The PDK used here is IHP SG13G2 with a modified .lib file: the timing, capacitance and power values were changed, while the .lef, .gds and wire RC files are unchanged. All results below are for the modified .lib, and differ from what the original PDK gives.

**src/rtl/load_store_unit.sv**
```systemverilog
// Memory stage: issues one load/store at a time to a req/ack port and registers the writeback.
// Optional LSU_MISALIGN_TRAP_EN: misaligned half/word accesses trap instead of being silently aligned.
module load_store_unit (
  input  logic        clk,
  input  logic        reset,
  input  logic [31:0] alu_result_in,
  input  logic [31:0] write_data_in,
  input  logic [4:0]  rd_address_in,
  input  logic [31:0] pc_plus_four_in,
  input  logic        data_write_en_in,
  input  logic        reg_write_in,
  input  logic [1:0]  alu_or_load_or_pc_plus_four_in,
  input  logic [1:0]  data_men_write_command_in,
  input  logic [2:0]  load_gen_command_in,
  output logic        mem_req,
  output logic        mem_we,
  output logic [31:0] mem_addr,
  output logic [31:0] mem_wdata,
  output logic [3:0]  mem_wstrb,
  input  logic        mem_ack,
  input  logic [31:0] mem_rdata,
  output logic        stall,
  output logic        wb_en,
  output logic [4:0]  wb_rd,
  output logic [31:0] wb_data
`ifdef LSU_MISALIGN_TRAP_EN
  ,
  output logic        misaligned_fault
`endif
);

  typedef enum logic {ST_IDLE = 1'b0, ST_REQ = 1'b1} state_t;

  state_t      state_r;
  logic [2:0]  ld_cmd_r;
  logic [1:0]  ld_off_r;
  logic [4:0]  ld_rd_r;
  logic        ld_wb_r;

  logic        is_store_s;
  logic        is_load_s;
  logic        mem_op_s;
  logic        fault_s;
  logic [1:0]  off_s;

  function automatic logic [3:0] store_strobe(input logic [1:0] cmd, input logic [1:0] off);
    logic [3:0] s;
    case (cmd)
      2'b00:   s = 4'b0001 << off;
      2'b01:   s = 4'b0011 << {off[1], 1'b0};
      2'b10:   s = 4'b1111;
      default: s = 4'b0000;
    endcase
    return s;
  endfunction

  function automatic logic [31:0] store_data(input logic [1:0] cmd, input logic [31:0] d);
    logic [31:0] r;
    case (cmd)
      2'b00:   r = {4{d[7:0]}};
      2'b01:   r = {2{d[15:0]}};
      default: r = d;
    endcase
    return r;
  endfunction

  function automatic logic [31:0] load_extract(input logic [2:0] cmd, input logic [1:0] off,
                                               input logic [31:0] d);
    logic [7:0]  b;
    logic [15:0] h;
    logic [31:0] r;
    case (off)
      2'b00:   b = d[7:0];
      2'b01:   b = d[15:8];
      2'b10:   b = d[23:16];
      default: b = d[31:24];
    endcase
    h = off[1] ? d[31:16] : d[15:0];
    case (cmd)
      3'b000:  r = {{24{b[7]}}, b};
      3'b100:  r = {24'h000000, b};
      3'b001:  r = {{16{h[15]}}, h};
      3'b101:  r = {16'h0000, h};
      default: r = d;
    endcase
    return r;
  endfunction

`ifdef LSU_MISALIGN_TRAP_EN
  function automatic logic misaligned(input logic store, input logic [1:0] scmd,
                                      input logic [2:0] lcmd, input logic [1:0] off);
    logic m;
    if (store) begin
      case (scmd)
        2'b01:   m = off[0];
        2'b10:   m = (off != 2'b00);
        default: m = 1'b0;
      endcase
    end else begin
      case (lcmd)
        3'b000, 3'b100: m = 1'b0;
        3'b001, 3'b101: m = off[0];
        default:        m = (off != 2'b00);
      endcase
    end
    return m;
  endfunction
`endif

  assign off_s      = alu_result_in[1:0];
  // A store flagged as a load too is treated purely as a store.
  assign is_store_s = data_write_en_in && (data_men_write_command_in != 2'b11);
  assign is_load_s  = reg_write_in && (alu_or_load_or_pc_plus_four_in == 2'b01) && !is_store_s;
  assign mem_op_s   = is_store_s || is_load_s;

`ifdef LSU_MISALIGN_TRAP_EN
  assign fault_s = mem_op_s &&
                   misaligned(is_store_s, data_men_write_command_in, load_gen_command_in, off_s);
`else
  assign fault_s = 1'b0;
`endif

  assign stall = !reset && (((state_r == ST_IDLE) && mem_op_s && !fault_s) ||
                            ((state_r == ST_REQ) && !mem_ack));

  // Request FSM, memory port registers and registered writeback.
  always_ff @(posedge clk) begin
    if (reset) begin
      state_r   <= ST_IDLE;
      mem_req   <= 1'b0;
      mem_we    <= 1'b0;
      mem_addr  <= 32'h0000_0000;
      mem_wdata <= 32'h0000_0000;
      mem_wstrb <= 4'b0000;
      wb_en     <= 1'b0;
      wb_rd     <= 5'd0;
      wb_data   <= 32'h0000_0000;
      ld_cmd_r  <= 3'b000;
      ld_off_r  <= 2'b00;
      ld_rd_r   <= 5'd0;
      ld_wb_r   <= 1'b0;
`ifdef LSU_MISALIGN_TRAP_EN
      misaligned_fault <= 1'b0;
`endif
    end else begin
`ifdef LSU_MISALIGN_TRAP_EN
      misaligned_fault <= (state_r == ST_IDLE) && fault_s;
`endif
      case (state_r)
        ST_IDLE: begin
          if (mem_op_s && !fault_s) begin
            state_r   <= ST_REQ;
            mem_req   <= 1'b1;
            mem_we    <= is_store_s;
            mem_addr  <= {alu_result_in[31:2], 2'b00};
            mem_wstrb <= is_store_s ? store_strobe(data_men_write_command_in, off_s) : 4'b0000;
            mem_wdata <= is_store_s ? store_data(data_men_write_command_in, write_data_in)
                                    : 32'h0000_0000;
            ld_cmd_r  <= load_gen_command_in;
            ld_off_r  <= off_s;
            ld_rd_r   <= rd_address_in;
            ld_wb_r   <= is_load_s && (rd_address_in != 5'd0);
            wb_en     <= 1'b0;
          end else begin
            wb_en <= reg_write_in && !is_store_s && !fault_s && (rd_address_in != 5'd0);
            wb_rd <= rd_address_in;
            wb_data <= (alu_or_load_or_pc_plus_four_in == 2'b10) ? pc_plus_four_in
                                                                 : alu_result_in;
          end
        end
        ST_REQ: begin
          if (mem_ack) begin
            state_r   <= ST_IDLE;
            mem_req   <= 1'b0;
            mem_we    <= 1'b0;
            mem_wstrb <= 4'b0000;
            wb_en     <= ld_wb_r;
            wb_rd     <= ld_rd_r;
            wb_data   <= load_extract(ld_cmd_r, ld_off_r, mem_rdata);
          end else begin
            wb_en <= 1'b0;
          end
        end
        default: begin
          state_r <= ST_IDLE;
          mem_req <= 1'b0;
          wb_en   <= 1'b0;
        end
      endcase
    end
  end

endmodule
```
**config.mk**
```make
export PLATFORM = ihp-sg13g2
export DESIGN_NAME = load_store_unit
export DESIGN_NICKNAME = d
export VERILOG_FILES = /design/src/rtl/load_store_unit.sv
export SDC_FILE = /design/constraint.sdc
export NUM_CORES = 1
export LEC_CHECK = 0
export BUFFER_PORTS_ARGS = -buffer_cell sg13g2_buf_1
export CORE_MARGIN = 30
export CORE_UTILIZATION = 48
export CTS_BUF_LIST = sg13g2_buf_4 sg13g2_buf_8
export DETAILED_ROUTE_END_ITERATION = 8
export LIB_FILES = /design/modified/sg13g2_stdcell_typ_1p20V_25C.lib
export PLACE_DENSITY_LB_ADDON = 0.15
export SLEW_MARGIN = 20
export SYNTH_ARGS = -nofsm -noshare
export SYNTH_HDL_FRONTEND = slang
export SYNTH_SLANG_ARGS = --single-unit
```
**constraint.sdc**
```tcl
create_clock -name clk -period 1.11 [get_ports clk]
set_input_delay 0.111 -clock clk [delete_from_list [all_inputs] [get_ports clk]]
set_output_delay 0.111 -clock clk [all_outputs]
set_load 0.005 [all_outputs]
```
**ihp-sg13g2_excerpts/config.mk**
```make
# From ihp-sg13g2/config.mk (excerpt)
# A value set with ?= is a default, which the design's own settings replace.
export DONT_USE_CELLS += \
sg13g2_lgcp_1 \
sg13g2_sighold \
sg13g2_slgcp_1 \
sg13g2_dfrbp_2
export MIN_ROUTING_LAYER    ?= Metal2
export MAX_ROUTING_LAYER    ?= Metal5
```
**ihp-sg13g2_excerpts/tech.lef**
```lef
# From ihp-sg13g2/lef/sg13g2_tech.lef (excerpt)
LAYER Metal1
  TYPE ROUTING ;
  DIRECTION HORIZONTAL ;
  PITCH 0.42 ;
  WIDTH 0.16 ;
END Metal1
LAYER Metal2
  TYPE ROUTING ;
  DIRECTION VERTICAL ;
  PITCH 0.48 ;
  WIDTH 0.20 ;
END Metal2
LAYER Metal3
  TYPE ROUTING ;
  DIRECTION HORIZONTAL ;
  PITCH 0.42 ;
  WIDTH 0.20 ;
END Metal3
LAYER Metal4
  TYPE ROUTING ;
  DIRECTION VERTICAL ;
  PITCH 0.48 ;
  WIDTH 0.20 ;
END Metal4
LAYER Metal5
  TYPE ROUTING ;
  DIRECTION HORIZONTAL ;
  PITCH 0.42 ;
  WIDTH 0.20 ;
END Metal5
# From ihp-sg13g2/lef/sg13g2_stdcell.lef (excerpt)
SITE CoreSite
  CLASS CORE ;
  SIZE 0.48 BY 3.78 ;
END CoreSite
```
**ihp-sg13g2_excerpts/setRC.tcl**
```tcl
# From ihp-sg13g2/setRC.tcl (excerpt)
# kohm/um and pF/um, for estimates until the routed wires are extracted.
set_layer_rc -layer Metal2 -resistance 2.53519E-03 -capacitance 1.69121E-04
set_layer_rc -layer Metal3 -resistance 1.54329E-03 -capacitance 1.82832E-04
set_layer_rc -layer Metal4 -resistance 6.31424E-04 -capacitance 1.66454E-04
set_layer_rc -layer Metal5 -resistance 6.84051E-04 -capacitance 8.57431E-05
set_wire_rc -signal -resistance 2.07259E-03 -capacitance 1.73072E-04
set_wire_rc -clock -resistance 2.48603E-03 -capacitance 1.44812E-04
```
**ihp-sg13g2_excerpts/modified/cells.lib**
```liberty
/* Modified .lib (not the original IHP SG13G2 values) */
/* Excerpt of the modified library that the flow read. It holds, for a selection of cell families,
   the type with the most instances after synthesis (run 1). It also covers part of the worst setup
   path after layout (run 1). Delay tables are given for some arcs of that path, cut to the rows and
   columns near its slews and loads. Where several tables fit an arc's edges, the slowest sets its
   delay; tables that set no delay on this path are left out. The other tables are samples, cut to
   their first index points. Other cells, attributes and tables are omitted. */
/* /design/modified/sg13g2_stdcell_typ_1p20V_25C.lib (modified) */
library (sg13g2_stdcell_typ_1p20V_25C) {
  delay_model : table_lookup;
  capacitive_load_unit (1,pf);
  leakage_power_unit : "1pW";
  time_unit : "1ns";
  voltage_unit : "1V";
  nom_voltage : 1.2;
  power_lut_template (POWER_7x7ds1) {
    variable_1 : input_transition_time;
    variable_2 : total_output_net_capacitance;
  }
  lu_table_template (TIMING_DELAY_7x7ds1) {
    variable_1 : input_net_transition;
    variable_2 : total_output_net_capacitance;
  }
  power_lut_template (passive_POWER_7x1ds1) {
    variable_1 : input_transition_time;
  }
  cell (sg13g2_a21oi_1) {
    area : 9.072;
    cell_leakage_power : 84.713;
    pin (Y) {
      direction : "output";
      function : "!((A1*A2)+B1)";
    }
    pin (A1) {
      direction : "input";
      capacitance : 0.00277281;
    }
    pin (A2) {
      direction : "input";
      capacitance : 0.00280553;
    }
    pin (B1) {
      direction : "input";
      capacitance : 0.00264803;
    }
  }
  cell (sg13g2_a221oi_1) {
    area : 14.5152;
    pin (Y) {
      direction : "output";
      function : "!((A1*A2)+(B1*B2)+C1)";
      timing () {
        related_pin : "A1";
        timing_sense : negative_unate;
        timing_type : combinational;
        when : "(A2 * B1 * !B2 * !C1)";
        cell_rise (TIMING_DELAY_7x7ds1) {
          index_1 ("0.0186, 0.0966, 0.174");
          index_2 ("0.001, 0.0234");
          values ( \
            "0.124944, 0.3596", \
            "0.15811, 0.395226", \
            "0.181129, 0.422081" \
          );
        }
      }
    }
    pin (A1) {
      direction : "input";
      capacitance : 0.00272923;
    }
    pin (A2) {
      direction : "input";
      capacitance : 0.00276227;
    }
    pin (B1) {
      direction : "input";
      capacitance : 0.00269057;
    }
    pin (B2) {
      direction : "input";
      capacitance : 0.00277894;
    }
    pin (C1) {
      direction : "input";
      capacitance : 0.00262743;
    }
  }
  cell (sg13g2_and2_1) {
    area : 9.072;
    cell_leakage_power : 71.5572;
    pin (X) {
      direction : "output";
      function : "(A*B)";
      timing () {
        related_pin : "A";
        timing_sense : positive_unate;
        timing_type : combinational;
        cell_rise (TIMING_DELAY_7x7ds1) {
          index_1 ("0.0186, 0.0966");
          index_2 ("0.001, 0.0234");
          values ( \
            "0.0603307, 0.122925", \
            "0.0896234, 0.153103" \
          );
        }
      }
    }
    pin (A) {
      direction : "input";
      capacitance : 0.00231373;
    }
    pin (B) {
      direction : "input";
      capacitance : 0.00230787;
    }
  }
  cell (sg13g2_buf_2) {
    area : 9.072;
    cell_leakage_power : 81.6953;
    pin (X) {
      direction : "output";
      function : "A";
    }
    pin (A) {
      direction : "input";
      capacitance : 0.00259307;
    }
  }
  cell (sg13g2_buf_4) {
    area : 14.5152;
    pin (X) {
      direction : "output";
      function : "A";
      timing () {
        related_pin : "A";
        timing_sense : positive_unate;
        timing_type : combinational;
        cell_rise (TIMING_DELAY_7x7ds1) {
          index_1 ("0.174, 0.3294");
          index_2 ("0.001, 0.0936, 0.156");
          values ( \
            "0.156276, 0.243467, 0.291454", \
            "0.204618, 0.297712, 0.344484" \
          );
        }
      }
    }
    pin (A) {
      direction : "input";
      capacitance : 0.00366513;
    }
  }
  cell (sg13g2_dfrbpq_1) {
    area : 48.9888;
    cell_leakage_power : 239.943;
    pin (Q) {
      direction : "output";
      function : "IQ";
    }
    pin (CLK) {
      direction : "input";
      capacitance : 0.00362828;
      internal_power () {
        rise_power (passive_POWER_7x1ds1) {
          index_1 ("0.0186, 0.0966, 0.174");
          values ( \
            "0.0135876, 0.0131124, 0.0131449" \
          );
        }
      }
    }
    pin (D) {
      direction : "input";
      capacitance : 0.0018597;
    }
    pin (RESET_B) {
      direction : "input";
      capacitance : 0.00666352;
    }
    ff (IQ,IQN) {
      clear : "RESET_B'";
      clocked_on : "CLK";
      next_state : "D";
    }
  }
  cell (sg13g2_dfrbpq_2) {
    area : 50.8032;
    pin (Q) {
      direction : "output";
      function : "IQ";
      timing () {
        related_pin : "CLK";
        timing_sense : non_unate;
        timing_type : rising_edge;
        cell_rise (TIMING_DELAY_7x7ds1) {
          index_1 ("0.0186, 0.0966");
          index_2 ("0.001, 0.0468");
          values ( \
            "0.11891, 0.169864", \
            "0.14557, 0.196517" \
          );
        }
      }
    }
    pin (CLK) {
      direction : "input";
      capacitance : 0.00364057;
    }
    pin (D) {
      direction : "input";
      capacitance : 0.0018645;
    }
    pin (RESET_B) {
      direction : "input";
      capacitance : 0.00672124;
    }
    ff (IQ,IQN) {
      clear : "RESET_B'";
      clocked_on : "CLK";
      next_state : "D";
    }
  }
  cell (sg13g2_inv_1) {
    area : 5.4432;
    cell_leakage_power : 44.1022;
    pin (Y) {
      direction : "output";
      function : "!(A)";
      timing () {
        related_pin : "A";
        timing_sense : negative_unate;
        timing_type : combinational;
        cell_rise (TIMING_DELAY_7x7ds1) {
          index_1 ("0.0186, 0.0966");
          index_2 ("0.001, 0.0234");
          values ( \
            "0.013984, 0.0577299", \
            "0.0270867, 0.0866177" \
          );
        }
      }
    }
    pin (A) {
      direction : "input";
      capacitance : 0.00387106;
    }
  }
  cell (sg13g2_mux2_1) {
    area : 18.144;
    cell_leakage_power : 172.437;
    pin (X) {
      direction : "output";
      function : "(!S*A0)+(S*A1)";
      timing () {
        related_pin : "A0";
        timing_sense : positive_unate;
        timing_type : combinational;
        cell_rise (TIMING_DELAY_7x7ds1) {
          index_1 ("0.0186, 0.0966, 0.174");
          index_2 ("0.001, 0.0234");
          values ( \
            "0.0769849, 0.1458", \
            "0.111591, 0.18073", \
            "0.13514, 0.20515" \
          );
        }
      }
      internal_power () {
        related_pin : "S";
        rise_power (POWER_7x7ds1) {
          index_1 ("0.0186, 0.0966, 0.174");
          index_2 ("0.001, 0.0234, 0.039");
          values ( \
            "0.00934907, 0.00974109, 0.00976942", \
            "0.00925499, 0.00962713, 0.00968728", \
            "0.00922286, 0.00952207, 0.00958552" \
          );
        }
      }
    }
    pin (A0) {
      direction : "input";
      capacitance : 0.00305861;
    }
    pin (A1) {
      direction : "input";
      capacitance : 0.00317307;
    }
    pin (S) {
      direction : "input";
      capacitance : 0.00555534;
    }
  }
  cell (sg13g2_nand2_1) {
    area : 7.2576;
    cell_leakage_power : 71.4961;
    pin (Y) {
      direction : "output";
      function : "!(A*B)";
      timing () {
        related_pin : "A";
        timing_sense : negative_unate;
        timing_type : combinational;
        cell_rise (TIMING_DELAY_7x7ds1) {
          index_1 ("0.0186, 0.0966");
          index_2 ("0.001, 0.0234");
          values ( \
            "0.0222636, 0.0851231", \
            "0.0428315, 0.126923" \
          );
        }
      }
      internal_power () {
        related_pin : "B";
        rise_power (POWER_7x7ds1) {
          index_1 ("0.0186, 0.0966");
          index_2 ("0.001, 0.0234");
          values ( \
            "0.0017647, 0.00189817", \
            "0.00162669, 0.00177502" \
          );
        }
      }
    }
    pin (A) {
      direction : "input";
      capacitance : 0.00343426;
    }
    pin (B) {
      direction : "input";
      capacitance : 0.00354396;
    }
  }
  cell (sg13g2_nor2_1) {
    area : 7.2576;
    cell_leakage_power : 54.7295;
    pin (Y) {
      direction : "output";
      function : "!(A+B)";
    }
    pin (A) {
      direction : "input";
      capacitance : 0.00374004;
    }
    pin (B) {
      direction : "input";
      capacitance : 0.00359044;
    }
  }
  cell (sg13g2_nor2b_1) {
    area : 9.072;
    pin (Y) {
      direction : "output";
      function : "!(A+!B_N)";
      timing () {
        related_pin : "A";
        timing_sense : negative_unate;
        timing_type : combinational;
        cell_fall (TIMING_DELAY_7x7ds1) {
          index_1 ("0.0186, 0.0966");
          index_2 ("0.001, 0.0234");
          values ( \
            "0.0275498, 0.0928777", \
            "0.0542798, 0.150933" \
          );
        }
      }
    }
    pin (A) {
      direction : "input";
      capacitance : 0.00359588;
    }
    pin (B_N) {
      direction : "input";
      capacitance : 0.00278709;
    }
  }
  cell (sg13g2_o21ai_1) {
    area : 9.072;
    cell_leakage_power : 56.988;
    pin (Y) {
      direction : "output";
      function : "!((A1+A2)*B1)";
      timing () {
        related_pin : "A1";
        timing_sense : negative_unate;
        timing_type : combinational;
        cell_rise (TIMING_DELAY_7x7ds1) {
          index_1 ("0.0186, 0.0966");
          index_2 ("0.001, 0.0234");
          values ( \
            "0.0541416, 0.181138", \
            "0.0772321, 0.207386" \
          );
        }
      }
    }
    pin (A1) {
      direction : "input";
      capacitance : 0.00333783;
    }
    pin (A2) {
      direction : "input";
      capacitance : 0.00330719;
    }
    pin (B1) {
      direction : "input";
      capacitance : 0.00317753;
    }
  }
  cell (sg13g2_or2_1) {
    area : 9.072;
    cell_leakage_power : 80.4265;
    pin (X) {
      direction : "output";
      function : "(A+B)";
      timing () {
        related_pin : "A";
        timing_sense : positive_unate;
        timing_type : combinational;
        cell_rise (TIMING_DELAY_7x7ds1) {
          index_1 ("0.0186, 0.0966, 0.174");
          index_2 ("0.001, 0.0234");
          values ( \
            "0.038893, 0.0844153", \
            "0.064536, 0.110419", \
            "0.0810729, 0.127556" \
          );
        }
      }
    }
    pin (A) {
      direction : "input";
      capacitance : 0.00278969;
    }
    pin (B) {
      direction : "input";
      capacitance : 0.00259575;
    }
  }
  cell (sg13g2_tiehi) {
    area : 7.2576;
    cell_leakage_power : 48.7755;
    pin (L_HI) {
      direction : "output";
      function : "1";
    }
  }
}
```
The following results are with the modified .lib, not the original.
# [Yosys cells after proc, flatten, opt, wreduce, memory -nomap -nowiden]
# Index checks and enable logic that the tools add are counted.
[totals] reg_bits=118 inputBits=145 word_cells=78
[classes] eq_ne=13 n_shift=2 n_mux=28 n_bitwise=1 reduce_logical=21
[op_table] op="$mux 32" n=4
[op_table] op="$pmux 32 s2" n=2
[op_table] op="$pmux 32 s4" n=1
[op_table] op="$pmux 8 s3" n=1
[op_table] op="$mux 16" n=1
[op_table] op="$mux 4" n=3
[op_table] op="$pmux 4 s3" n=1
[op_table] op="$mux 5" n=2
[op_table] op="$pmux 5 s2" n=1
[op_table] op="$logic_and 1x1->1" n=9
[op_table] op="$ne 2x2->1 const B" n=4
[op_table] op="$pmux 1 s2" n=4
[op_table] op="$pmux 4 s2" n=1
[op_table] op="$mux 1" n=7
[op_table] op="$eq 2x1->1 const B" n=3
[op_table] op="$eq 2x2->1 const B" n=3
[op_table] op="$eq 3x3->1 const B" n=2
[op_table] op="$reduce_and 2->1" n=3
[op_table] op="$reduce_bool 5->1" n=1
[op_table] op="$logic_not 2->1" n=2
[op_table] op="$shl 1x2->4 const A" n=1
[op_table] op="$shl 2x2->4 const A" n=1
[op_table] op="$eq 3x1->1 const B" n=1
[op_table] op="$logic_not 1->1" n=3
[op_table] op="3 further kinds" n=4

# [Longest topological paths before layout]
# Gate-level depths: netlist (run 1).
[depth] word_depth=8 ltp_mapped=9

# [Least setup slack after synthesis (run 1)]
# No wires, ideal clock.
[synth_path] path_type="input-to-reg" startpoint="input port data_men_write_command_in[1]" endpoint="register wb_data[11]" t_arrival_ns=0.997 required_ns=1.015 path_slack_ns=0.019 path_stages=9 cell_sequence="buf_16 nand2_2 a221oi_1 buf_4 nor2_2 buf_8 buf_16 nor3_2 nor3_1"
[synth_between] elab_chain_cells=7
[synth_rtl] item="from (decl)" line_no="13" rtl="input logic [1:0] data_men_write_command_in,"
[synth_rtl] item="$ne 2x2->1 (*)" line_no="112" rtl="assign is_store_s = data_write_en_in && (data_men_write_command_in != 2'b11);"
[synth_rtl] item="$logic_and 1x1->1 (*)" line_no="112"
[synth_rtl] item="$logic_not 1->1" line_no="113" rtl="assign is_load_s = reg_write_in && (alu_or_load_or_pc_plus_four_in == 2'b01) && !is_store_s;"
[synth_rtl] item="$logic_and 1x1->1" line_no="113"
[synth_rtl] item="$logic_or 1x1->1 (*)" line_no="114" rtl="assign mem_op_s = is_store_s || is_load_s;"
[synth_rtl] item="$ne 2x2->1 (no source line) (*)"
[synth_rtl] item="$reduce_and 2->1 (no source line) (*)"
[synth_rtl] item="to (signal assigned)" line_no="167" rtl="wb_data <= (alu_or_load_or_pc_plus_four_in == 2'b10) ? pc_plus_four_in"
[synth_rtl] item="to (signal assigned)" line_no="179" rtl="wb_data <= load_extract(ld_cmd_r, ld_off_r, mem_rdata);"
[synth_rtl] item="to (decl)" line_no="25" rtl="output logic [31:0] wb_data"
# Every way passes the cells marked *; elsewhere a longest branch is shown, timed or not.
# A chain may end at the register's enable or synchronous reset.

# [Worst setup path after layout (run 1)]
[layout_path] startpoint="register state_r" endpoint="output port stall"
[layout_between] elab_chain_cells=4 elab_cells_between_ends=5 classes_between="bitwise (1); reduce/logical (4)"
[layout_rtl] item="from (decl)" line_no="34" rtl="state_t state_r;"
[layout_rtl] item="from (signal assigned)" line_no="129" rtl="state_r <= ST_IDLE;"
[layout_rtl] item="from (signal assigned)" line_no="152" rtl="state_r <= ST_REQ;"
[layout_rtl] item="from (signal assigned)" line_no="173" rtl="state_r <= ST_IDLE;"
[layout_rtl] item="$not 1->1 (no source line)"
[layout_rtl] item="$logic_and 1x1->1" line_no="123" rtl="assign stall = !reset && (((state_r == ST_IDLE) && mem_op_s && !fault_s) ||"
[layout_rtl] item="$logic_or 1x1->1 (*)" line_no="123"
[layout_rtl] item="$logic_and 1x1->1 (*)" line_no="123"
[layout_rtl] item="to (decl)" line_no="22" rtl="output logic stall,"
# Marked as above.

# [Cells and area after synthesis (run 1), for the excerpt's cell types]
[synth_cell_usage] cell="dfrbpq_1" n=118 area_um2=5780.7
[synth_cell_usage] cell="nand2_1" n=112 area_um2=812.9
[synth_cell_usage] cell="o21ai_1" n=78 area_um2=707.6
[synth_cell_usage] cell="a21oi_1" n=74 area_um2=671.3
[synth_cell_usage] cell="nor2_1" n=67 area_um2=486.3
[synth_cell_usage] cell="mux2_1" n=43 area_um2=780.2
[synth_cell_usage] cell="nor2b_1" n=39 area_um2=353.8
[synth_cell_usage] cell="buf_2" n=38 area_um2=344.7
[synth_cell_usage] cell="or2_1" n=20 area_um2=181.4
[synth_cell_usage] cell="inv_1" n=19 area_um2=103.4
[synth_cell_usage] cell="a221oi_1" n=15 area_um2=217.7
[synth_cell_usage] cell="and2_1" n=11 area_um2=99.8
[synth_cell_usage] cell="buf_4" n=3 area_um2=43.5
[synth_cell_usage] cell="tiehi" n=1 area_um2=7.3
[synth_cell_usage] cell="other types (18)" n=178 area_um2=1966.8
[synth_cell_usage] cell="all cells" n=816 area_um2=12557.4

# [Slew, load and delay along the final worst setup path (run 1)]
# Extracted parasitics: loads include the wires, and delays are computed at the effective capacitance, not at the whole load.
[layout_launch] path_type="reg-to-output" launch_clock_arrival_ns=0.3346
[layout_path_arcs] cell="dfrbpq_2" arc="CLK -> Q" edges="rise -> rise" input_wire_delay_ns=0.0000 in_slew_ns=0.0270 load_cap_pF=0.0214 arc_delay_ns=0.1443 out_arrival_ns=0.4789
[layout_path_arcs] cell="nor2b_1" arc="A -> Y" edges="rise -> fall" input_wire_delay_ns=0.0004 in_slew_ns=0.0395 load_cap_pF=0.0054 arc_delay_ns=0.0492 out_arrival_ns=0.5284
[layout_path_arcs] cell="a221oi_1" arc="A1 -> Y" edges="fall -> rise" input_wire_delay_ns=0.0001 in_slew_ns=0.0386 load_cap_pF=0.0117 arc_delay_ns=0.2458 out_arrival_ns=0.7744
[layout_path_arcs] cell="buf_4" arc="A -> X" edges="rise -> rise" input_wire_delay_ns=0.0002 in_slew_ns=0.2420 load_cap_pF=0.0177 arc_delay_ns=0.1936 out_arrival_ns=0.9681
[layout_path_arcs] cell="buf_8" arc="A -> X" edges="rise -> rise" input_wire_delay_ns=0.0002 in_slew_ns=0.0485 load_cap_pF=0.0122 arc_delay_ns=0.0822 out_arrival_ns=1.0505
[layout_path_arcs] cell="nor2_2" arc="B -> Y" edges="rise -> fall" input_wire_delay_ns=0.0001 in_slew_ns=0.0231 load_cap_pF=0.0031 arc_delay_ns=0.0298 out_arrival_ns=1.0804
[layout_path_arcs] cell="buf_2" arc="A -> X" edges="fall -> fall" input_wire_delay_ns=0.0000 in_slew_ns=0.0421 load_cap_pF=0.0146 arc_delay_ns=0.0993 out_arrival_ns=1.1797
[layout_path_end] t_arrival_ns=1.1801 required_ns=0.9990 path_slack_ns=-0.1811

The following results are with the modified .lib, not the original.
==> results of run 1 <==
flip-flops by register name (all words and copies together), names as in the netlist, 2 cells and up:
signal     cells
ld_cmd_r       3
ld_off_r       2
ld_rd_r        5
mem_addr      30
mem_wdata     32
mem_wstrb      4
wb_data       32
wb_rd          5
cells in the mapped netlist, drive strengths merged:
cell	n
nand3b	17
a21oi	75
nor2b	41
a221oi	15
nor2	69
a21o	9
nand2	113
and3	2
nand2b	13
and2	11
or2	20
buf	78
nand4	10
nor4	1
tiehi	1
o21ai	78
inv	19
dfrbpq	118
nand3	4
nor3	29
tielo	1
a22oi	49
mux2	43
metrics by stage:
| step | hold WS (ps) | cell area, sq um | TNS, ps | utilization [%] | power (mW) |
|---|---|---|---|---|---|
| after floorplan | 214 | 13400 | 0 | - | 8.74 |
| after global placement | 216 | 16300 | -7480 | 63.6 | 9.55 |
| after detailed placement | 219 | 16300 | -11550 | 63.6 | 9.58 |
| after CTS | 24.2 | 18300 | -2060 | 71.7 | 14.0 |
| after global routing | 39.6 | 18800 | -3890 | 73.6 | 14.6 |
| final | 34.9 | 18800 | -1760 | 73.6 | 14.1 |
power breakdown:
| part | switching, mW | total [mW] | internal [mW] |
|---|---|---|---|
| Sequential | 0.126 | 7.75 | 7.62 |
| Clock | 1.69 | 4.30 | 2.61 |
| Combinational | 1.16 | 2.09 | 0.938 |
| Total | 2.97 | 14.1 | 11.2 |
metal layers:
metal   wire [um]  up-vias  share of wire (%)
Metal1          -     3937                  -
Metal5         67        -               0.17
Metal4       1570        8                4.0
Metal3      16800      229                 43
Metal2      20800     3523                 53
logic make-up after synthesis:
kind of cell | synth area share [%]
flip-flops | 46.0
multiplexers | 6.21
other | 0.116
AND/OR/NAND/NOR | 22.2
buffers and inverters | 7.48
AO/OA/AOI/OAI | 18.0
layout make-up:
class	instances	area, sq um	area share [%]
Multi-Input combinational cell	599	5970	31.7
Sequential cell	118	5790	30.7
Timing Repair Buffer	475	4910	26.0
Clock buffer	49	1160	6.13
Tie cell	120	871	4.62
Inverter	19	103	0.549
Clock inverter	10	54.4	0.289
path summary, 6_finish.rpt:
check                         from           to  slack [ps]  cells after the start
setup / recovery           state_r        stall        -180                      6
hold / removal    alu_result_in[1]  ld_off_r[1]          30                      3
setup reg to reg           state_r  wb_data[15]        -170                      9
hold reg to reg        wb_data[19]  wb_data[19]         230                      2
worst max-delay path, stage by stage (launching register included):
cell and delay [ps]:
dfrbpq_2 140, nor2b_1 50, a221oi_1 250, buf_4 190, buf_8 80, nor2_2 30, buf_2 100
timing repair:
item                                    in CTS  in global routing
pin swaps                                    7                 27
setup buffers                               12                 11
hold endpoints to repair                    38                  0
endpoints found under the setup margin      38                 65
gates resized for setup                     23                 71
hold buffers                                38                  0
==> flow_metrics.env, run 1 <==
export IMPL_outcome="finished, violations left"
export IMPL_violations="max-fanout violations, negative setup slack"
export IMPL_use_metal2_pct=26.0
export IMPL_grt_max_degree=17
export IMPL_final_cell_mix="buf_1, tiehi, dfrbpq_1, nand2_1, buf_8"
export IMPL_p_per_area_nw_per_um2=750
export IMPL_ctsLongestPathBuffers=3
export IMPL_fillers=1200
export IMPL_core_sq_um=25600
export IMPL_die_y_um=222
export IMPL_synth_area_per_cell_sq_um=15.4
export IMPL_die_w_um=222
export IMPL_nets=1527
export IMPL_pre_cts_slack_ps=-257
export IMPL_grt_pass1_wl_um=56200
export IMPL_start_util_pct=49.1
export IMPL_tap_cells=0
export IMPL_cts_tree="built"
export IMPL_critPathMaxFanout=5
export IMPL_antenna_found_initial=0
export IMPL_ys_ff_latch=118
export IMPL_fin_skew_ps=6.49
export IMPL_critPathArrivalTime_ps=1180
export IMPL_crit_path_start_kind="flop"
export IMPL_cts_root_buf="buf_8"
export IMPL_portBuffers=251
export IMPL_critPathCaptureType="primary output"
export IMPL_htreeDepth=5
export IMPL_dpl_hpwl_um=31300
export IMPL_yosysWarningCount=1
export IMPL_via_per_inst=5.54
export IMPL_routedWlPerCell_um=28.2
export IMPL_clk_latency_ps=340
export IMPL_rsz0062_at_grt="yes"
export IMPL_setup_viol=19
export IMPL_max_freq_ghz=0.775
export IMPL_setup_slack_ps=-181
export IMPL_first_pass_iters=5
export IMPL_clk_pin_slew_worst_paths_ps=30
export IMPL_yosys_area_top_type_share_pct=46.0
export IMPL_tightest_slew_ps=289
export IMPL_hp_class="input port to flop"
export IMPL_grt_pass1_vias=7738
export IMPL_power_leakage_nw=387
export IMPL_grt_busiest_layer="Metal2"
export IMPL_wl_um=39200
export IMPL_place_congestion=0.575
export IMPL_synthTopCellsByArea="dfrbpq_1, nand2_1, mux2_1, o21ai_1, a21oi_1"
export IMPL_timing_final_crit_share_pct=116
export IMPL_maxSlewHeadroom_pct=88.5
export IMPL_slew_violations=0
export IMPL_netlist_area_sq_um=12600
export IMPL_area_growth_pct=50.0
export IMPL_yosysTopAreaCell="dfrbpq_1"
export IMPL_dieArea_sq_um=49200
export IMPL_grtUsagemetal3_pct=15.9
export IMPL_num_io_pins=254
export IMPL_final_common_cell="buf_1"
export IMPL_diodes=0
export IMPL_drv_fanout=1
export IMPL_vias=7697
export IMPL_hold_violations=0
export IMPL_drive_above_1_share_pct=13.4
export IMPL_cap_violations=0
export IMPL_drc_errors=0
export IMPL_synth_cells=816
export IMPL_numCtsBuffers=49
export IMPL_drtIter0Drc=458
export IMPL_ys_seq_area_share_pct=46.0
export IMPL_peakVddDrop_mv=11.7
export IMPL_critical_path_class="flop to primary output"
export IMPL_fin_cells=1390
export IMPL_ys_types=32
export IMPL_dpl_cell_count=1274
export IMPL_numClockSinks=118
export IMPL_detail_route_antenna_nets=0
export IMPL_period_needed_ps=1290
export IMPL_required_ps=1000
export IMPL_row_count=42
export IMPL_grtUsagemetal4_pct=0.241
export IMPL_grt_overflow_total=0
export IMPL_grt_usage_pct=10.3
No activity file was read; power rests on OpenSTA's default activity.
==> run 2: changes to the inputs <==
--- a/config.mk
+++ b/config.mk
@@ -5,9 +5,10 @@
 export SDC_FILE = /design/constraint.sdc
 export NUM_CORES = 1
 export LEC_CHECK = 0
+export ABC_AREA = 1
 export BUFFER_PORTS_ARGS = -buffer_cell sg13g2_buf_1
-export CORE_MARGIN = 30
-export CORE_UTILIZATION = 48
+export CORE_MARGIN = 18
+export CORE_UTILIZATION = 49
 export CTS_BUF_LIST = sg13g2_buf_4 sg13g2_buf_8
 export DETAILED_ROUTE_END_ITERATION = 8
 export LIB_FILES = /design/modified/sg13g2_stdcell_typ_1p20V_25C.lib
The following results are with the modified .lib, not the original.
==> run 2 against run 1 <==
  * The flow finishes with violations (max-fanout violations)
  * Combinational power shrank 5%
  * Core utilization fell by 5.3 points
  * Fmax grew 21%
  * Wire length shrank 9.1%
  * Synthesized cell count grew 25%
  * Highest routed layer is now Metal4
==> flow_metrics.env, run 2 <==
export IMPL_critPathCaptureType="primary output"
export IMPL_routedWlPerCell_um=23.2
export IMPL_clk_latency_ps=340
export IMPL_ys_dominant_reg_cell="dfrbpq_1"
export IMPL_dpl_hpwl_um=29600
export IMPL_vias=7745
export IMPL_drive_above_1_share_pct=9.77
export IMPL_r2r_start="ld_cmd_r[1]"
export IMPL_critPathMaxFanout=8
export IMPL_setup_viol=0
export IMPL_diodes=0
export IMPL_fin_hold_ws_ps=25.5
export IMPL_clk_pin_slew_worst_paths_ps=30
export IMPL_totalPowerFinal_mw=14.1
export IMPL_final_common_cell="buf_1"
export IMPL_peakVddDrop_mv=13.2
export IMPL_grt_pass1_vias=7884
export IMPL_timing_final_crit_share_pct=96.4
export IMPL_portBuffers=251
export IMPL_yosys_area_top_type_share_pct=43.0
export IMPL_fin_cells=1536
export IMPL_numClockSinks=118
export IMPL_die_y_um=202
export IMPL_ys_seq_area_share_pct=43.0
export IMPL_drv_fanout=1
export IMPL_cts_root_buf="buf_8"
export IMPL_wl_um=35600
export IMPL_yosysMostFrequentCell="nand2_1"
export IMPL_power_leakage_nw=462
export IMPL_ys_top_cells_by_count="nand2_1, inv_1, dfrbpq_1"
export IMPL_max_freq_ghz=0.934
export IMPL_antenna_found_initial=0
export IMPL_yosysWarningCount=1
export IMPL_tightest_slew_ps=231
export IMPL_area_growth_pct=36.4
export IMPL_pre_cts_slack_ps=-156
export IMPL_first_pass_iters=5
export IMPL_grt_pass1_wl_um=53900
export IMPL_htreeDepth=5
export IMPL_seq_area_sq_um=5780
export IMPL_required_ps=1000
export IMPL_cts_tree="built"
export IMPL_fin_skew_ps=12.0
export IMPL_critical_path_class="flop to primary output"
export IMPL_drc_errors=0
export IMPL_hold_start="alu_result_in[10]"
export IMPL_num_io_pins=254
export IMPL_dpl_cell_count=1463
export IMPL_netlist_area_sq_um=13400
export IMPL_final_cell_mix="buf_1, nand2_1, inv_1, tiehi, dfrbpq_1"
export IMPL_die_w_um=202
export IMPL_grt_overflow_total=0
export IMPL_biggestRegsByFlops="mem_wdata (32), wb_data (32), mem_addr (30)"
export IMPL_dr_wl_metal4_um=1330
export IMPL_start_util_pct=50.1
export IMPL_place_congestion=0.570
export IMPL_nets=1673
export IMPL_crit_path_start_kind="flop"
export IMPL_p_per_area_nw_per_um2=770
export IMPL_outcome="finished, violations left"
export IMPL_final_util_pct=68.3
export IMPL_dieArea_sq_um=40700
export IMPL_hp_class="input port to flop"
export IMPL_multi_input_area_sq_um=5910
export IMPL_via_per_inst=5.04
export IMPL_ys_types=23
export IMPL_tap_cells=0
export IMPL_ctsLongestPathBuffers=3
export IMPL_core_sq_um=26800
export IMPL_drt_metal2_wl_um=18600
export IMPL_row_count=43
export IMPL_final_area_sq_um=18300
export IMPL_placed_area_sq_um=16800
export IMPL_crit_start="state_r"
export IMPL_yosysTopAreaCell="dfrbpq_1"
export IMPL_grt_max_degree=17
export IMPL_wl_metal3_um=15700
export IMPL_grt_usage_pct=11.6
export IMPL_slew_violations=0
export IMPL_synth_area_per_cell_sq_um=13.2
export IMPL_period_needed_ps=1070
export IMPL_fillers=1455
export IMPL_cap_violations=0
export IMPL_numCtsBuffers=49
export IMPL_setup_tns_ps=0
export IMPL_synthTopCellsByArea="dfrbpq_1, nand2_1, nand3_1, inv_1, o21ai_1"
export IMPL_maxSlewHeadroom_pct=90.8
export IMPL_detail_route_antenna_nets=0
export IMPL_drtIter0Drc=488
export IMPL_hold_violations=0
export IMPL_violations="max-fanout violations"
export IMPL_setup_slack_ps=39.6
export IMPL_critPathArrivalTime_ps=960
export IMPL_rsz0062_at_grt="yes"
export IMPL_synth_cells=1018
export IMPL_ys_ff_latch=118
## run 2: changes by cell type in the layout (fill, tap and decap cells not counted), sizes merged, moves of 29 or more
cell	before	now
nand2	113	318
inv	29	181
nand3	4	111
a21oi	75	0
nor2	69	1
nand2b	13	71
a21o	9	60
a22oi	49	0
buf	486	443
nor2b	41	0
mux2	43	7
dlygate4sd3	38	8
nor3	29	0
## run 2: repair_timing
item,in CTS,in global routing
endpoints found under the hold margin,8,0
setup endpoints to repair,5,24
setup buffers,3,4
hold buffers,8,0
pin swaps,4,7
resized for setup,6,13
gates cloned,0,0
## run 2: final timing paths
check        slack [ps]  cells past startpoint           end
max reg2reg          40                      7   wb_data[27]
max                  40                      7         stall
min reg2reg         210                      2      wb_rd[0]
min                  30                      4  mem_addr[10]
## run 2: critical path, stage by stage (launching register included)
cell      delay [ps]
dfrbpq_2         140
buf_8             90
nand2_2           40
nand2_2           80
inv_4             30
nand2_2          110
inv_8             50
buf_8             80
## run 2: cell type report
type                    instances  area share (%)
clock buffers                  49            6.30
clock inverters                10           0.297
inverters                     171            5.31
multi-input cells             666            32.2
flip-flops and latches        118            31.5
tie cells                     120            4.75
repair buffers                402            19.6
## run 2: metal layers
metal	up-vias	track usage, %	part of all wire [%]
Metal3	220	18.0	44
Metal4	0	0.119	3.7
Metal2	3360	29.6	52
Metal5	-	0	0
Metal1	4165	-	-
## run 2: kinds of logic (layout without fill, tap and decap cells)
group	Yosys count	count (layout)	synth area share, %
and+or+nand+nor	511	511	31.2
buffers and inverters	232	632	13.2
AOI/OAI and AO/OA	147	147	11.5
DFF	118	118	43.0
muxes	7	7	0.944
other	2	120	0.108
xor gates and xnor gates	1	1	0.108
## run 2: where the power goes
group / internal [mW] / switching, mW
clock network: 2.61 / 1.70
registers: 7.67 / 0.152
logic: 0.804 / 1.19
==> run 3: changes to the inputs <==
--- a/config.mk
+++ b/config.mk
@@ -13,6 +13,7 @@
 export DETAILED_ROUTE_END_ITERATION = 8
 export LIB_FILES = /design/modified/sg13g2_stdcell_typ_1p20V_25C.lib
 export PLACE_DENSITY_LB_ADDON = 0.15
+export SETUP_SLACK_MARGIN = 0.3
 export SLEW_MARGIN = 20
 export SYNTH_ARGS = -nofsm -noshare
 export SYNTH_HDL_FRONTEND = slang
The following results are with the modified .lib, not the original.
==> run 3 against run 2 <==
  * The flow still finishes with violations (max-fanout violations)
  * Flip-flop and latch count unchanged
  * Via count increased by 3.6%
  * Fmax decreased by 3.0%
  * Hold slack got worse by 14 ps
  * Final cell count increased by 1.3%
  * Sequential power about the same
  * Register-to-register slack got worse by 30 ps
  * Final area increased by 6.2%
  * First-iteration DRC count increased by 10%
  * Wire length increased by 5.7%
  * Core utilization increased by 4.3 points
  * Highest routed layer is now Metal5
==> flow_metrics.env, run 3 (synthesized netlist as in run 2, its figures left out) <==
export IMPL_outcome="finished, violations left"
export IMPL_violations="max-fanout violations"
export IMPL_row_count=43
export IMPL_setup_viol=0
export IMPL_rsz0062_at_grt="yes"
export IMPL_critPathCaptureType="flop"
export IMPL_wl_um=37600
export IMPL_slew_violations=0
export IMPL_routedWlPerCell_um=24.2
export IMPL_timing_final_crit_share_pct=99.4
export IMPL_core_sq_um=26800
export IMPL_ctsLongestPathBuffers=3
export IMPL_drtIter0Drc=539
export IMPL_area_growth_pct=44.9
export IMPL_portBuffers=251
export IMPL_critPathMaxFanout=6
export IMPL_drc_errors=0
export IMPL_grt_overflow_total=0
export IMPL_clk_pin_slew_worst_paths_ps=30
export IMPL_pre_cts_slack_ps=-140
export IMPL_peakVddDrop_mv=12.4
export IMPL_detail_route_antenna_nets=0
export IMPL_numCtsBuffers=49
export IMPL_tap_cells=0
export IMPL_critPathArrivalTime_ps=1360
export IMPL_biggestRegsByFlops="mem_wdata (32), wb_data (32), mem_addr (30)"
export IMPL_vias=8021
export IMPL_cap_violations=0
export IMPL_via_per_inst=5.15
export IMPL_grt_pass1_vias=7969
export IMPL_p_per_area_nw_per_um2=741
export IMPL_dpl_hpwl_um=30600
export IMPL_required_ps=1360
export IMPL_hold_violations=0
export IMPL_dieArea_sq_um=40700
export IMPL_tightest_slew_ps=225
export IMPL_antenna_found_initial=0
export IMPL_critical_path_class="flop to flop"
export IMPL_htreeDepth=5
export IMPL_die_y_um=202
export IMPL_drv_fanout=1
export IMPL_cts_tree="built"
export IMPL_hp_class="input port to flop"
export IMPL_maxSlewHeadroom_pct=91.0
export IMPL_numClockSinks=118
export IMPL_r2r_start="ld_off_r[1]"
export IMPL_period_needed_ps=1100
export IMPL_totalPowerFinal_mw=14.4
export IMPL_fin_skew_ps=7.60
export IMPL_diodes=0
export IMPL_cts_root_buf="buf_8"
export IMPL_num_io_pins=254
export IMPL_crit_path_start_kind="flop"
export IMPL_final_common_cell="buf_1"
export IMPL_grt_max_degree=17
export IMPL_crit_start="ld_off_r[1]"
export IMPL_grt_pass1_wl_um=55600
export IMPL_drive_above_1_share_pct=16.2
export IMPL_hold_start="rd_address_in[1]"
export IMPL_first_pass_iters=4
export IMPL_nets=1693
export IMPL_start_util_pct=50.1
export IMPL_max_freq_ghz=0.907
export IMPL_power_leakage_nw=414
export IMPL_grt_usage_pct=12.0
export IMPL_die_w_um=202
export IMPL_final_cell_mix="buf_1, nand2_1, inv_1, tiehi, dfrbpq_1"
export IMPL_setup_slack_ps=6.98
export IMPL_clk_latency_ps=340
export IMPL_place_congestion=0.597
-- run 3: area by class of cell --
class	count	area, sq um
Clock buffer	49	1160
Inverter	171	1020
Timing Repair Buffer	422	4480
Multi-Input combinational cell	666	6110
Tie cell	120	871
Clock inverter	10	54.4
Sequential cell	118	5790
Fill cell	1376	7360
-- run 3: repair_timing --
action / CTS / global route
pin swaps: 17 / 39
resized for setup: 50 / 97
hold buffers: 5 / 0
setup buffers: 24 / 12
setup endpoints to repair: 114 / 118
hold endpoints to repair: 5 / 0
-- run 3: metal layers --
| metal | wire (um) | share of wire, % | track usage (%) | vias to the layer above |
|---|---|---|---|---|
| Metal1 | - | - | - | 4194 |
| Metal2 | 19500 | 52 | 30.7 | 3521 |
| Metal3 | 16100 | 43 | 18.4 | 304 |
| Metal4 | 2060 | 5.5 | 0.260 | 2 |
| Metal5 | 12 | 0.032 | 0 | - |
-- run 3: critical path, cell delays in order, from the launching register on --
cell      delay, ps
dfrbpq_2        180
inv_4            30
nand2_2          30
nand2_2          70
buf_1            90
buf_1            70
buf_1            70
buf_1            70
buf_1            70
buf_1            70
nand2_1          30
nand3_1          70
o21ai_1         100
o21ai_1          60
-- run 3: worst paths after layout --
| kind | endpoint | slack (ps) | depth (start not counted) |
|---|---|---|---|
| max reg2reg | wb_data[7] | 7 | 13 |
| max | wb_data[7] | 7 | 13 |
| min | ld_rd_r[1] | 10 | 5 |
| min reg2reg | wb_rd[3] | 210 | 2 |
-- run 3: metrics by stage --
stage | std cells | hold WS (ps) | instance area [sq um] | util [%] | setup TNS, ps
floorplan | 1136 | 204 | 14800 | - | 0
global placement | 1456 | 208 | 16900 | 62.9 | -6530
detailed placement | 1456 | 208 | 16900 | 62.9 | -7890
CTS | 1544 | 0.553 | 18700 | 69.7 | 0
global route | 1556 | 0.936 | 19500 | 72.6 | -415
finish | 1556 | 11.5 | 19500 | 72.6 | 0
-- run 3: power by group --
part	switching, mW	internal, mW
sequential	0.165	7.67
clock	1.69	2.61
combinational	1.30	1.01
total	3.16	11.3
